<file path="config.mk">
export PLATFORM = asap7
export DESIGN_NAME = spis_top
export DESIGN_NICKNAME = d
export VERILOG_FILES = /design/src/rtl/spis_pkg.sv /design/src/rtl/spis_sync.sv /design/src/rtl/spis_top.sv
export SDC_FILE = /design/constraint.sdc
export NUM_CORES = 1
export LEC_CHECK = 0
export ABC_AREA = 1
export BUFFER_PORTS_ARGS = -buffer_cell BUFx2_ASAP7_75t_R
export CORE_MARGIN = 3
export CORE_UTILIZATION = 35
export CORNER = TC
export CTS_BUF_LIST = BUFx8_ASAP7_75t_R BUFx16f_ASAP7_75t_R
export DETAILED_ROUTE_END_ITERATION = 8
export HOLD_SLACK_MARGIN = 6.0
export REMOVE_ABC_BUFFERS = 1
export SLEW_MARGIN = 25
export SYNTH_ARGS = -nofsm -noshare
export SYNTH_HDL_FRONTEND = slang
export SYNTH_HIERARCHICAL = 1
export SYNTH_MINIMUM_KEEP_SIZE = 0
export SYNTH_SLANG_ARGS = --single-unit
export TNS_END_PERCENT = 10
</file>
<file path="constraint.sdc">
# times in ps, capacitances in fF
create_clock -name module_clk -period 390 [get_ports module_clk]
set_input_delay 78 -clock module_clk [delete_from_list [all_inputs] [get_ports module_clk]]
set_output_delay 78 -clock module_clk [all_outputs]
set_load 0.5 [all_outputs]
</file>
<file path="src/rtl/spis_pkg.sv">
// Shared types and defaults for the SPI slave block.
package spis_pkg;

    typedef enum logic {
        IDLE   = 1'b0,
        ACTIVE = 1'b1
    } spis_state_e;

    localparam int         SPIS_DATA_W    = 8;
    localparam logic [7:0] SPIS_IDLE_FILL = 8'hFF;

endpackage

</file>
<file path="src/rtl/spis_sync.sv">
// Multi-flop synchroniser for an asynchronous pad input with rise/fall detection
// on the synchronised level.
module spis_sync #(
    parameter int   SYNC_STAGES = 2,
    parameter logic RST_VAL     = 1'b0
) (
    input  logic clk,
    input  logic rst,
    input  logic din,
    output logic rise,
    output logic fall
);

    logic [SYNC_STAGES-1:0] sync_r;
    logic                   prev_r;
    logic                   level_s;

    // Synchroniser chain plus one delayed copy for edge detection
    always_ff @(posedge clk or posedge rst) begin
        if (rst) begin
            sync_r <= {SYNC_STAGES{RST_VAL}};
            prev_r <= RST_VAL;
        end else begin
            sync_r <= {sync_r[SYNC_STAGES-2:0], din};
            prev_r <= sync_r[SYNC_STAGES-1];
        end
    end

    assign level_s = sync_r[SYNC_STAGES-1];
    assign rise    = level_s & ~prev_r;
    assign fall    = ~level_s & prev_r;

endmodule

</file>
<file path="src/rtl/spis_top.sv">
// SPI mode-0 slave: pad inputs synchronised into module_clk, full-duplex frames,
// 1-deep transmit buffer and a pulsed receive interface.
module spis_top
    import spis_pkg::*;
#(
    parameter int                DATA_W      = SPIS_DATA_W,
    parameter int                SYNC_STAGES = 2,
    parameter logic [DATA_W-1:0] IDLE_FILL   = DATA_W'(SPIS_IDLE_FILL)
) (
    input  logic              module_clk,
    input  logic              module_rst,
    input  logic              spis_sck,
    input  logic              spis_cs_n,
    input  logic              spis_mosi,
    output logic              spis_miso_o,
    output logic              spis_miso_oen,
    input  logic [DATA_W-1:0] tx_data,
    input  logic              tx_valid,
    output logic              tx_ready,
    output logic [DATA_W-1:0] rx_data,
    output logic              rx_valid,
    output logic              tx_underrun,
    output logic              busy
);

    localparam int              CNT_W    = $clog2(DATA_W);
    localparam logic [CNT_W-1:0] CNT_LAST = CNT_W'(DATA_W - 1);

    spis_state_e            state_r, state_s;
    logic [CNT_W-1:0]       bit_cnt_r, bit_cnt_s;
    logic [DATA_W-2:0]      shift_rx_r, shift_rx_s;
    logic [DATA_W-2:0]      shift_tx_r, shift_tx_s;
    logic [DATA_W-1:0]      tx_buf_r, tx_buf_s;
    logic [DATA_W-1:0]      rx_data_r, rx_data_s;
    logic                   tx_full_r, tx_full_s;
    logic                   reload_pending_r, reload_pending_s;
    logic                   miso_r, miso_s;
    logic                   miso_oen_r, miso_oen_s;
    logic                   rx_valid_r, rx_valid_s;
    logic                   underrun_r, underrun_s;
    logic [SYNC_STAGES-1:0] mosi_sync_r;
    logic                   mosi_s;
    logic                   sck_rise_s, sck_fall_s, cs_rise_s, cs_fall_s;
    logic                   load_s, tx_accept_s;
    logic [DATA_W-1:0]      load_byte_s;

    spis_sync #(.SYNC_STAGES(SYNC_STAGES), .RST_VAL(1'b0)) u_sync_sck (
        .clk(module_clk), .rst(module_rst), .din(spis_sck),
        .rise(sck_rise_s), .fall(sck_fall_s)
    );

    spis_sync #(.SYNC_STAGES(SYNC_STAGES), .RST_VAL(1'b1)) u_sync_cs (
        .clk(module_clk), .rst(module_rst), .din(spis_cs_n),
        .rise(cs_rise_s), .fall(cs_fall_s)
    );

    // MOSI synchroniser, same depth as SCK so data and clock stay aligned
    always_ff @(posedge module_clk or posedge module_rst) begin
        if (module_rst) begin
            mosi_sync_r <= {SYNC_STAGES{1'b0}};
        end else begin
            mosi_sync_r <= {mosi_sync_r[SYNC_STAGES-2:0], spis_mosi};
        end
    end

    assign mosi_s      = mosi_sync_r[SYNC_STAGES-1];
    assign tx_accept_s = tx_valid & ~tx_full_r;
    assign load_byte_s = tx_full_r ? tx_buf_r : IDLE_FILL;

    // Next-state and datapath logic; CS deassertion has priority over SCK edges
    always_comb begin
        state_s          = state_r;
        bit_cnt_s        = bit_cnt_r;
        shift_rx_s       = shift_rx_r;
        shift_tx_s       = shift_tx_r;
        tx_buf_s         = tx_buf_r;
        tx_full_s        = tx_full_r;
        reload_pending_s = reload_pending_r;
        miso_s           = miso_r;
        miso_oen_s       = miso_oen_r;
        rx_data_s        = rx_data_r;
        rx_valid_s       = 1'b0;
        underrun_s       = 1'b0;
        load_s           = 1'b0;
        case (state_r)
            IDLE: begin
                if (cs_fall_s) begin
                    state_s    = ACTIVE;
                    load_s     = 1'b1;
                    bit_cnt_s  = {CNT_W{1'b0}};
                    miso_oen_s = 1'b0;
                end else begin
                    state_s = IDLE;
                end
            end
            ACTIVE: begin
                if (cs_rise_s) begin
                    state_s          = IDLE;
                    bit_cnt_s        = {CNT_W{1'b0}};
                    reload_pending_s = 1'b0;
                    miso_oen_s       = 1'b1;
                    miso_s           = 1'b1;
                end else if (sck_rise_s) begin
                    shift_rx_s = {shift_rx_r[DATA_W-3:0], mosi_s};
                    if (bit_cnt_r == CNT_LAST) begin
                        rx_data_s        = {shift_rx_r, mosi_s};
                        rx_valid_s       = 1'b1;
                        bit_cnt_s        = {CNT_W{1'b0}};
                        reload_pending_s = 1'b1;
                    end else begin
                        bit_cnt_s = bit_cnt_r + CNT_W'(1);
                    end
                end else if (sck_fall_s) begin
                    if (reload_pending_r) begin
                        load_s           = 1'b1;
                        reload_pending_s = 1'b0;
                    end else begin
                        miso_s     = shift_tx_r[DATA_W-2];
                        shift_tx_s = {shift_tx_r[DATA_W-3:0], 1'b0};
                    end
                end else begin
                    state_s = ACTIVE;
                end
            end
            default: begin
                state_s = IDLE;
            end
        endcase
        // A same-cycle tx handshake never bypasses into the shifter
        if (load_s) begin
            shift_tx_s = load_byte_s[DATA_W-2:0];
            miso_s     = load_byte_s[DATA_W-1];
            if (tx_full_r) begin
                tx_full_s = 1'b0;
            end else begin
                underrun_s = 1'b1;
            end
        end else begin
            underrun_s = 1'b0;
        end
        if (tx_accept_s) begin
            tx_buf_s  = tx_data;
            tx_full_s = 1'b1;
        end else begin
            tx_buf_s = tx_buf_r;
        end
    end

    // State, datapath and output registers
    always_ff @(posedge module_clk or posedge module_rst) begin
        if (module_rst) begin
            state_r          <= IDLE;
            bit_cnt_r        <= {CNT_W{1'b0}};
            shift_rx_r       <= {(DATA_W-1){1'b0}};
            shift_tx_r       <= {(DATA_W-1){1'b0}};
            tx_buf_r         <= {DATA_W{1'b0}};
            rx_data_r        <= {DATA_W{1'b0}};
            tx_full_r        <= 1'b0;
            reload_pending_r <= 1'b0;
            miso_r           <= 1'b1;
            miso_oen_r       <= 1'b1;
            rx_valid_r       <= 1'b0;
            underrun_r       <= 1'b0;
        end else begin
            state_r          <= state_s;
            bit_cnt_r        <= bit_cnt_s;
            shift_rx_r       <= shift_rx_s;
            shift_tx_r       <= shift_tx_s;
            tx_buf_r         <= tx_buf_s;
            rx_data_r        <= rx_data_s;
            tx_full_r        <= tx_full_s;
            reload_pending_r <= reload_pending_s;
            miso_r           <= miso_s;
            miso_oen_r       <= miso_oen_s;
            rx_valid_r       <= rx_valid_s;
            underrun_r       <= underrun_s;
        end
    end

    assign spis_miso_o   = miso_r;
    assign spis_miso_oen = miso_oen_r;
    assign tx_ready      = ~tx_full_r;
    assign rx_data       = rx_data_r;
    assign rx_valid      = rx_valid_r;
    assign tx_underrun   = underrun_r;
    assign busy          = (state_r == ACTIVE);

endmodule

</file>
# Word level (Yosys, flattened, before mapping)
# Index checks and enable logic that the tools add are counted.
[word_totals]
register_bits = 48
in_bits = 14
out_inout_bits = 14
elab_cells = 93
[classes]
n_addsub = 1
n_eq_ne = 10
mux = 41
bitwise = 12
reduce_logical = 12
[ops]
columns = ["operator", "n"]
rows = [
  ["$mux W7", 6],
  ["$mux W1", 26],
  ["$mux W3", 4],
  ["$ne A3 B1 Y1 const B", 4],
  ["$mux W8", 1],
  ["$ne A2 B1 Y1 const B", 4],
  ["$reduce_and A4 Y1", 2],
  ["$not A1 Y1", 7],
  ["$pmux W1 S2", 3],
  ["$pmux W3 S2", 1],
  ["$reduce_and A3 Y1", 2],
  ["$reduce_bool A2 Y1", 3],
  ["$reduce_bool A3 Y1", 2],
  ["$and A1 B1 Y1", 5],
  ["$reduce_and A5 Y1", 1],
  ["$reduce_and A2 Y1", 2],
  ["$add A3 B1 Y3 const B", 1],
  ["$eq A3 B3 Y1 const B", 1],
  ["$ne A2 B2 Y1 const B", 1],
]

# Depth between registers and ports, before layout
# Gate-level depths: netlist of run 1.
[logic_depth]
ltp_word = 8
ltp_mapped = 9

# By module
# The synthesis of run 1 kept the hierarchy.
[by_module_without_submodules]
columns = ["module", "n_inst", "cells_each", "area_per_inst_um2", "seq_area_each_um2"]
rows = [
  ["spis_top", 1, 200, 29.714, 15.921],
  ["spis_sync", 2, 10, 1.648, 1.137],
]

# Worst setup path after synthesis of run 1
# No wires, ideal clock.
[synth_path]
path_type = "register to register"
start = "reg u_sync_cs.prev_r"
end = "reg shift_tx_r[4]"
setup_ps = 23.6
arrival_ps = 253.7
slack_ps = 112.7
stages_incl_launch_ff = 8
period_less_slack_ps = 277.3
cell_sequence = "DFFASRHQNx1 -> INVx2 -> NOR2x1 -> INVx1 -> NAND2x2 -> OR3x1 -> OR3x1 -> NAND2x2"
[synth_via]
elab_chain_cells = 6
elab_cells_between_ends = 13
cone_classes = "eq/ne (3); mux (4); bitwise (3); reduce/logical (3)"
[synth_rtl]
columns = ["item", "line", "source"]
rows = [
  ["from (decl)", "spis_sync.sv:15", "logic prev_r;"],
  ["from (signal assigned)", "spis_sync.sv:25", "prev_r <= sync_r[SYNC_STAGES-1];"],
  ["$not A1 Y1 (*)", "spis_sync.sv:30", "assign rise = level_s & ~prev_r;"],
  ["$and A1 B1 Y1 (*)", "spis_sync.sv:30", ""],
  ["net cs_rise_s", "spis_top.sv:43", "logic sck_rise_s, sck_fall_s, cs_rise_s, cs_fall_s;"],
  ["$mux W1", "spis_top.sv:97", "if (cs_rise_s) begin"],
  ["$pmux W1 S2", "spis_top.sv:85", "case (state_r)"],
  ["$ne A2 B1 Y1 (no source line) or $reduce_bool A2 Y1 (tied branches)", "-", ""],
  ["$reduce_and A5 Y1 (no source line)", "-", ""],
  ["to (signal assigned)", "spis_top.sv:155", "shift_tx_r <= {(DATA_W-1){1'b0}};"],
  ["to (signal assigned)", "spis_top.sv:168", "shift_tx_r <= shift_tx_s;"],
  ["to (decl)", "spis_top.sv:32", "logic [DATA_W-2:0] shift_tx_r, shift_tx_s;"],
]
# Mark *: on every way through the listed nets, which the timed path passes. The rest lies on a longest branch.
# A chain may end at the register's enable or synchronous reset.

# Worst setup path in the final report of run 1
# Same ends and word-level chain as after synthesis.

==> results of run 1 <==
-- stage by stage --
| stage | util (%) | hold WS (ps) | setup WS, ps | area, um2 |
|---|---|---|---|---|
| 3_5_place_dp | 42.3 | 46.9 | 99.4 | 38.7 |
| 5_1_grt | 43.5 | 26.0 | 87.9 | 39.8 |
| 6_report | 43.5 | 27.9 | 98.7 | 39.8 |
| 2_1_floorplan | - | 46.6 | 113 | 34.6 |
| 4_1_cts | 43.5 | 28.2 | 101 | 39.8 |
| 3_3_place_gp | 42.3 | 46.9 | 105 | 38.7 |
-- kinds of logic after synthesis --
group,after synthesis,share of synthesized area (%)
AND/OR/NAND/NOR,69,20.3
buffers and inverters,47,7.64
flip-flops,48,55.1
AO/OA/AOI/OAI,53,16.6
other,3,0.398
-- cell usage after synthesis --
cell	instances	area share, %
AND2x2	5	1.3
AND2x4	1	0.44
AND3x1	5	1.3
AO21x1	24	6.4
AO21x2	8	2.5
AOI211x1	1	0.53
AOI21x1	8	2.8
AOI22x1	3	1.3
BUFx12f	1	0.80
BUFx2	2	0.44
DFFASRHQNx1	48	55
INVx1	38	5.0
INVx2	2	0.35
INVx3	1	0.22
INVx4	3	0.80
NAND2x1	16	4.2
NAND2x2	4	1.8
NAND3x1	1	0.49
NOR2x1	29	7.7
NOR2x2	5	2.2
OA21x2	3	0.93
OAI21x1	6	2.1
OR3x1	3	0.80
TIEHIx1	3	0.40
-- registers in the layout, summed over array words and instances, names as in the netlist --
register and count:
tx_underrun 1, u_sync_sck/prev_r 1, tx_full_r 1, u_sync_cs/sync_r 2, spis_miso_o 1, u_sync_cs/prev_r 1, shift_rx_r 7, tx_buf_r 8
bit_cnt_r 3, busy 1, u_sync_sck/sync_r 2, shift_tx_r 7, spis_miso_oen 1, reload_pending_r 1, rx_valid 1, mosi_sync_r 2
rx_data 8
-- worst max-delay path, cell delays in order (launching register included) --
cell and delay (ps):
DFFASRHQNx1 74, INVx2 14, NOR2x1 24, INVx1 34, NAND2x2 22, OR3x1 50
OR3x1 43, NAND2x2 12
-- final cells by class --
type | instances | area [um2] | area share, %
Tap cell | 70 | 2.04 | 5.13
Timing Repair Buffer | 28 | 2.06 | 5.17
Clock buffer | 5 | 0.875 | 2.20
Multi-Input combinational cell | 122 | 12.2 | 30.6
Clock inverter | 3 | 0.219 | 0.550
Sequential cell | 48 | 18.2 | 45.7
Inverter | 44 | 2.13 | 5.35
Tie cell | 48 | 2.10 | 5.28
-- cells in the final DEF (no fill, tap or decap) --
cell type | Yosys | routed
DFFASRHQNx1 | 48 | 48
TIEHIx1 | 3 | 48
INVx1 | 38 | 37
NOR2x1 | 29 | 29
BUFx2 | 2 | 27
AO21x1 | 24 | 24
NAND2x1 | 16 | 16
AOI21x1 | 8 | 8
AO21x2 | 8 | 8
OAI21x1 | 6 | 6
AND2x2 | 5 | 5
NOR2x2 | 5 | 5
AND3x1 | 5 | 5
INVx2 | 2 | 5
BUFx8 | 0 | 5
NAND2x2 | 4 | 4
INVx4 | 3 | 3
OR3x1 | 3 | 3
AOI22x1 | 3 | 3
OA21x2 | 3 | 3
INVx3 | 1 | 1
AND2x4 | 1 | 1
AOI211x1 | 1 | 1
NAND3x1 | 1 | 1
INVx5 | 0 | 1
BUFx3 | 0 | 1
-- worst min-delay path by stage --
stage,endpoint,slack (ps),from
global placement,u_sync_sck/sync_r[1],47,u_sync_sck/sync_r[0]
floorplan,mosi_sync_r[1],47,mosi_sync_r[0]
CTS,u_sync_cs/sync_r[0],28,spis_cs_n
detailed placement,u_sync_sck/sync_r[1],47,u_sync_sck/sync_r[0]
finish,u_sync_cs/sync_r[0],28,spis_cs_n
global route,u_sync_cs/sync_r[0],26,spis_cs_n
-- layer usage --
metal  share of wire [%]  wire length, um  track usage (%)  vias to the layer above
M7                     0                0                0                        -
M6                     0                0                0                        0
M5                   5.4               30             1.15                        0
M4                   8.6               48             1.56                       19
M3                    45              252             5.15                       68
M2                    41              228             6.23                     1114
M1                     -                -                -                      781
-- where the power goes --
| part | switching [mW] | leakage, nW | total (mW) | internal, mW |
|---|---|---|---|---|
| Sequential | 0.0290 | 7.83 | 0.207 | 0.178 |
| Clock | 0.0495 | 1.42 | 0.0963 | 0.0468 |
| Combinational | 0.0780 | 15.1 | 0.140 | 0.0618 |
| Total | 0.156 | 24.4 | 0.444 | 0.287 |
==> run metrics, run 1 <==
Core Rows 35; Total Routed Length 559 um; Final setup viols 0; core area 91.3 um2; Setup crit start kind flip-flop; register area share after synthesis 55.1%; Ports 28; Final Max Tran Viols 0; YS warnings 34; Root Buffer BUFx8; Setup TNS 0 ps; first-pass GRT wire length 930 um; CTS resizes 0; Post-CTS Repair Setup Buffers 0; peak supply drop 0.00277 V; Fillers 495; die span in x 15.7 um; RSZ-0062 raised after global routing no; DP HPWL 435 um; vias 1982; area grow syn2layout 20.5%; fmax 3430 MHz; drt pass-1 iters 3; Iteration-0 DRC Markers 49; fin crit period 291 ps; Max Cap Violations 0; share of cells above drive strength 1 23.2%; CTS Buf Count 5; GR Overflow Total 0; WP data arrival 322 ps; TritonCTS clock tree built; Final period util 74.7%; worst setup path endpoint shift_tx_r[4]; Post-route DRC 0; Rel. slew slack 56.6%; hold path cells 1; critical path capture point type flip-flop; vias in the first global route 1942; Clock transition at path regs 19 ps; Die Y 15.7 um; pwr dens 11200 nW/um2; hold_buf cts 0; Setup Skew 3.38 ps; Cells after Synth 220; count of state elements after synthesis 48; largest net degree at the start of global routing 30; Fin. Hold Viols 0; WL per Instance 1.52 um; Worst-Margin Slew 139 ps; Reg2Reg Depth 7; Die ar. 247 um2; IO buf count 27; placed cell count 360; Final Instance Count excl. Fillers 368; vias per cell 5.39; outcome finished, final reports clean; RR Startpoint u_sync_cs/prev_r; leakage 24.4 nW; Syn Area/Cell 0.150 um2; total power 0.444 mW; # diodes 0; Final GP Congestion 0.506; reg2reg end shift_tx_r[4]; global-route usage over all layers 2.87%; kind of critical path flip-flop to flip-flop; post-synthesis cell area 33.0 um2; HP Class input pin to flip-flop; htree depth 2; CP Launch Point u_sync_cs/prev_r; Nets 311; Skew-Pair Late Insertion Delay 50 ps; Initial Util 36.1%; reg2reg setup slack 99 ps; Distinct cells, synth 24; remaining antenna violation count 0; Num Clock Sinks 48; CP Max Fanout 5; CP required 421 ps; clk buf depth 2
(Power assumes the default switching activity.)
==> run 2, diff against run 1 <==
Settings changed: ABC_AREA 1 to 0.
Clock period 390 ps to 240 ps, I/O delays scaled along.
==> run metrics, run 2 <==
reg2reg setup slack -7 ps (-106 ps); synth top area cells DFFASRHQNx1 57%, OA21x2 6.4%, NAND2x1 6.3%; Clock transition at path regs 17 ps (-2 ps); register area share after synthesis 57.0% (+1.9 points); placement-stage worst setup slack -10.0 ps (-109 ps); clk buf depth 2 (unchanged); Ports 28 (unchanged); vias in the first global route 1898 (-2.3%); Hold Path End mosi_sync_r[0]; count of state elements after synthesis 48 (unchanged); Setup Skew 2.09 ps (-1.29 ps); post-synthesis cell area 31.9 um2 (-3.4%); share of synthesized registers carrying an async set or reset 100% (unchanged); post-route design area 41.2 um2 (+3.5%); Final WS setup -7.23 ps (-106 ps); vias per cell 5.67 (+5.3%); share of cells above drive strength 1 32.5% (+9.3 points); Fillers 476 (-3.8%); Iteration-0 DRC Markers 89 (+82%); Distinct cells, synth 28 (+17%); CP required 283 ps (-138 ps); Worst-Margin Slew 86.3 ps (-52.8 ps); Die ar. 242 um2 (-2.1%); Hold Startpoint spis_mosi; Cells after Synth 200 (-9.1%); register area 18.2 um2 (unchanged); area of the multi-input gates 11.4 um2 (-6.5%); largest net degree at the start of global routing 19 (-37%); critical path capture point type flip-flop; htree depth 2 (unchanged); Total Routed Length 578 um (+3.4%); Synth Flop Type DFFASRHQNx1; CTS Buf Count 5 (unchanged); M4 routed WL 50 um (+4.2%); remaining antenna violation count 0 (unchanged); M2 wire length 233 um (+2.2%); Final Instance Count excl. Fillers 373 (+1.4%); Skew-Pair Late Insertion Delay 48 ps (about the same); Reg2Reg Depth 7 (unchanged); fin crit period 247 ps (-44.1 ps); peak supply drop 0.00401 V (+45%); RSZ-0062 raised after global routing yes; pwr dens 17400 nW/um2 (+56%); CP Max Fanout 6 (+1); Syn Area/Cell 0.160 um2 (+6.3%); YS warnings 34 (unchanged); outcome finished, violations left; Final Max Tran Viols 0 (unchanged); die span in x 15.5 um (-1.0%); final core occ 47.2% (+3.6 points); Area after DPL 39.4 um2 (+1.8%); WL per Instance 1.55 um (+2.0%); Post-synth top cells 48 x DFFASRHQNx1, 31 x INVx1, 23 x NAND2x1; Core Rows 34 (-2.9%); GR Overflow Total 0 (unchanged); Synth area leader DFFASRHQNx1; reg2reg end spis_miso_o; leakage 28.6 nW (+17%); M3 Wirelength 262 um (+4.0%); first-pass GRT wire length 942 um (+1.3%); area grow syn2layout 29.1%; core area 87.2 um2 (-4.5%); # diodes 0 (unchanged); Yosys top cell area share 57.0% (+1.9 points); placed cell count 358 (-0.56%); kind of critical path flip-flop to flip-flop; IO buf count 27 (unchanged); most common cell in the synthesized netlist DFFASRHQNx1; Initial Util 36.6% (+0.43 points); fmax 4040 MHz (+18%); Final GP Congestion 0.548 (+8.4%); RR Startpoint u_sync_cs/sync_r[1]; HP Class input pin to flip-flop; total power 0.716 mW (+61%); Num Clock Sinks 48 (unchanged); Fin. Hold Viols 0 (unchanged); Max Cap Violations 0 (unchanged); Final setup viols 6 (+6); Post-route DRC 0 (unchanged); Final period util 103% (+28 points); Setup crit start kind flip-flop; Root Buffer BUFx8; WP data arrival 290 ps (-32 ps); commonest non-fill, non-tap cells in the layout 48 x DFFASRHQNx1, 48 x TIEHIx1, 31 x INVx1, 31 x BUFx2, 26 x BUFx3; TritonCTS clock tree built; vias 2116 (+6.8%); Rel. slew slack 73.0% (+16 points); Die Y 15.5 um (-1.0%); failing checks negative setup slack; hold path cells 2 (+1); drt pass-1 iters 2 (-1); global-route usage over all layers 2.98% (+0.11 points); DP HPWL 449 um (+3.1%); Nets 318 (+2.3%)
## run 2: cell types whose count changed after synthesis, sizes merged, moves of 4 or more
cell,previous run,this run
AND3,5,13
AND5,0,5
AO21,32,7
AO32,0,5
AOI21,8,12
BUF,3,7
INV,44,33
NOR2,34,6
OA21,3,20
## run 2: how the worst max path moves through the flow
stage | endpoint | depth (start not counted) | slack [ps] | from
global route | shift_tx_r[6] | 7 | -14 | u_sync_cs/sync_r[1]
finish | spis_miso_o | 7 | -7 | u_sync_cs/sync_r[1]
floorplan | rx_data[0] | 4 | -39 | busy
detailed placement | shift_tx_r[1] | 7 | -10 | u_sync_cs/sync_r[1]
CTS | spis_miso_o | 7 | -7 | u_sync_sck/sync_r[1]
global placement | shift_tx_r[1] | 7 | -6 | u_sync_cs/sync_r[1]
## run 2: cell families after synthesis
logic type      Yosys count  share of synthesized area, %
other cells               3                         0.411
simple gates             56                          17.0
xor+xnor                  1                         0.503
buf+inv                  40                          7.13
flops                    48                          57.0
compound gates           52                          18.0
## run 2: area by class of cell
class	count	share of cell area [%]
flip-flops and latches	48	44.2
repair buffers	59	11.7
multi-input cells	109	27.6
clock inverters	2	0.212
well taps	68	4.82
tie cells	48	5.10
inverters	33	3.79
clock buffers	6	2.55
## run 2: metal layers
| metal | global-route usage, % | vias up |
|---|---|---|
| M3 | 5.27 | 88 |
| M7 | 0 | - |
| M1 | - | 823 |
| M5 | 1.51 | 2 |
| M2 | 6.69 | 1178 |
| M4 | 1.17 | 25 |
| M6 | 0 | 0 |
## run 2: critical path, stage by stage (launching register included)
cell and delay, ps:
DFFASRHQNx1 66, INVx4 12, AND2x4 23, OR4x1 44
OAI21x1 30, BUFx3 27, AND3x1 28, AOI21x1 10
## run 2: repair_timing
item / 4_1_cts / 5_1_grt
setup buffers: 1 / 2
pin swaps: 6 / 4
endpoints found under the hold margin: 6 / 0
resized for setup: 2 / 1
hold buffers: 4 / 0
endpoints found under the setup margin: 16 / 13
gates cloned: 0 / 0
## run 2: report_power, final
part | internal, mW | switching (mW) | total (mW)
Sequential | 0.298 | 0.0547 | 0.352
Clock | 0.0866 | 0.0727 | 0.159
Combinational | 0.107 | 0.0979 | 0.205
Total | 0.491 | 0.225 | 0.716
## run 2: through the flow
stage / setup TNS (ps) / hold slack (ps)
6_report: -28.4 / 16.8
5_1_grt: -86.3 / 15.1
4_1_cts: -23.2 / 15.9
3_5_place_dp: -89.7 / 47.5
3_3_place_gp: -68.9 / 46.8
2_1_floorplan: -440 / 33.5
==> run 3, diff against run 2 <==
Settings changed: RECOVER_POWER set to 50.
==> run metrics, run 3 (synthesis results as in run 2) <==
CTS Buf Count 5 (unchanged); Reg2Reg Depth 7 (unchanged); Final WS setup -7.44 ps (-0.214 ps); Num Clock Sinks 48 (unchanged); Clk pwr share 22.3% (about the same); switching power 0.225 mW (about the same); WL per Instance 1.55 um (unchanged); Crit-path slowest cell DFFASRHQNx1; GR Overflow Total 0 (unchanged); Ports 28 (unchanged); Final setup viols 7 (+1); Fin. Hold Viols 0 (unchanged); Worst-Margin Slew 139 ps (+52.5 ps); htree depth 2 (unchanged); Die ar. 242 um2 (unchanged); Total Routed Length 578 um (unchanged); Flop pwr share 49.2% (about the same); critical path capture point type flip-flop; IO buf count 27 (unchanged); Rel. slew slack 56.6% (-16 points); Initial Util 36.6% (unchanged); Area after DPL 39.4 um2 (unchanged); register area 18.2 um2 (unchanged); vias in the first global route 1898 (unchanged); Crit path max-delay family simple AND/OR/NAND/NOR gates; placement-stage worst setup slack -10.0 ps (unchanged); die span in x 15.5 um (unchanged); global-route usage over all layers 2.98% (unchanged); area grow syn2layout 28.9%; fin crit period 247 ps (+0.214 ps); RR Startpoint u_sync_cs/sync_r[1]; Setup crit start kind flip-flop; outcome finished, violations left; Int Power 0.491 mW (about the same); Clock transition at path regs 17 ps (about the same); RSZ-0062 raised after global routing yes; pwr dens 17400 nW/um2 (about the same); Setup Skew 2.21 ps (+0.111 ps); Final period util 103% (about the same); drt pass-1 iters 2 (unchanged); TritonCTS clock tree built; reg2reg end spis_miso_o; Fillers 477 (+0.21%); DP HPWL 449 um (unchanged); slowest stage delay, CP 66 ps (about the same); reg2reg setup slack -7 ps (about the same); HP Class input pin to flip-flop; core area 87.2 um2 (unchanged); kind of critical path flip-flop to flip-flop; leakage 28.5 nW (-0.33%); clk buf depth 2 (unchanged); failing checks negative setup slack; Die Y 15.5 um (unchanged); vias 2126 (+0.47%); Post-route DRC 0 (unchanged); Setup TNS -29.6 ps (-1.27 ps); # diodes 0 (unchanged); Core Rows 34 (unchanged); final core occ 47.1% (-0.050 points); Iteration-0 DRC Markers 74 (-17%); remaining antenna violation count 0 (unchanged); fmax 4040 MHz (about the same); Nets 318 (unchanged); area of the multi-input gates 11.4 um2 (unchanged); worst setup path endpoint spis_miso_o; peak supply drop 0.00400 V (about the same); first-pass GRT wire length 942 um (unchanged); Skew-Pair Late Insertion Delay 48 ps (about the same); worst path bufs/invs 2 (unchanged); commonest non-fill, non-tap cells in the layout 48 x DFFASRHQNx1, 48 x TIEHIx1, 33 x BUFx2, 32 x INVx1, 24 x BUFx3; Final GP Congestion 0.548 (unchanged); cell depth of the worst setup path 7 (unchanged); share of cells above drive strength 1 32.1% (-0.33 points); post-route design area 41.1 um2 (-0.11%); CP cell instances INVx4, AND2x4, OR4x1, OAI21x1, BUFx3, AND3x1, AOI21x1; WP data arrival 290 ps (about the same); CP Max Fanout 6 (unchanged); vias per cell 5.70 (+0.47%); Root Buffer BUFx8; Final Max Tran Viols 0 (unchanged); Net Sw Frac 31.5% (about the same); CP Launch Point u_sync_cs/sync_r[1]; CP required 283 ps (about the same); Comb pwr share 28.6% (about the same); Max Cap Violations 0 (unchanged); largest net degree at the start of global routing 19 (unchanged)
run 3: cell count changes in the layout (fill, tap and decap cells not counted):
cell	before	now
INVx2	2	1
INVx1	31	32
BUFx2	31	33
BUFx3	26	24
run 3: power by group through the flow:
stage / clock (mW) / sequential (mW) / combinational (mW)
after floorplan: 0 / 0.353 / 0.149
after global placement: 0 / 0.359 / 0.198
after detailed placement: 0 / 0.359 / 0.200
after CTS: 0.163 / 0.353 / 0.205
after global routing: 0.170 / 0.357 / 0.218
final: 0.159 / 0.352 / 0.205
run 3: routing by layer:
metal / wire length, um / vias up / global-route usage, %
M7: 0 / - / 0
M1: - / 823 / -
M4: 54 / 25 / 1.17
M2: 230 / 1179 / 6.69
M3: 261 / 97 / 5.27
M5: 32 / 2 / 1.51
M6: 0 / 0 / 0
run 3: metrics by stage:
step / power (mW) / hold WS [ps] / cells
2_1_floorplan: 0.502 / 33.5 / 238
3_3_place_gp: 0.557 / 46.8 / 358
3_5_place_dp: 0.559 / 47.5 / 358
4_1_cts: 0.721 / 15.9 / 371
5_1_grt: 0.746 / 15.1 / 373
6_report: 0.716 / 16.6 / 373
run 3: cell type report:
cell class	count	share of cell area [%]
sequential	48	44.2
multi-input combinational	109	27.6
timing repair buffer	59	11.7
tie	48	5.10
tap	68	4.82
inverter	33	3.76
clock buffer	6	2.55
clock inverter	2	0.213
run 3: worst reg2reg max path, delay by kind of cell (launching register included):
family / cells / stage delay [ps]
buf+inv: 2 / 41
compound gates: 2 / 40
simple gates: 3 / 95
flops: 1 / 66
run 3: worst min path at each step:
stage                        startpoint  depth (start not counted)  slack (ps)                    to
floorplan                    module_rst                          1          34     u_sync_sck/prev_r
global placement    u_sync_cs/sync_r[0]                          1          47   u_sync_cs/sync_r[1]
detailed placement  u_sync_cs/sync_r[0]                          1          47   u_sync_cs/sync_r[1]
CTS                            spis_sck                          2          16  u_sync_sck/sync_r[0]
global route                  spis_mosi                          2          15        mosi_sync_r[0]
finish                        spis_mosi                          2          17        mosi_sync_r[0]
run 3: what timing repair did:
item | in CTS | in global routing
pin swaps | 6 | 4
endpoints found under the hold margin | 6 | 0
endpoints found under the setup margin | 16 | 13
setup buffers | 1 | 2
hold buffers | 4 | 0
gates resized for setup | 2 | 1
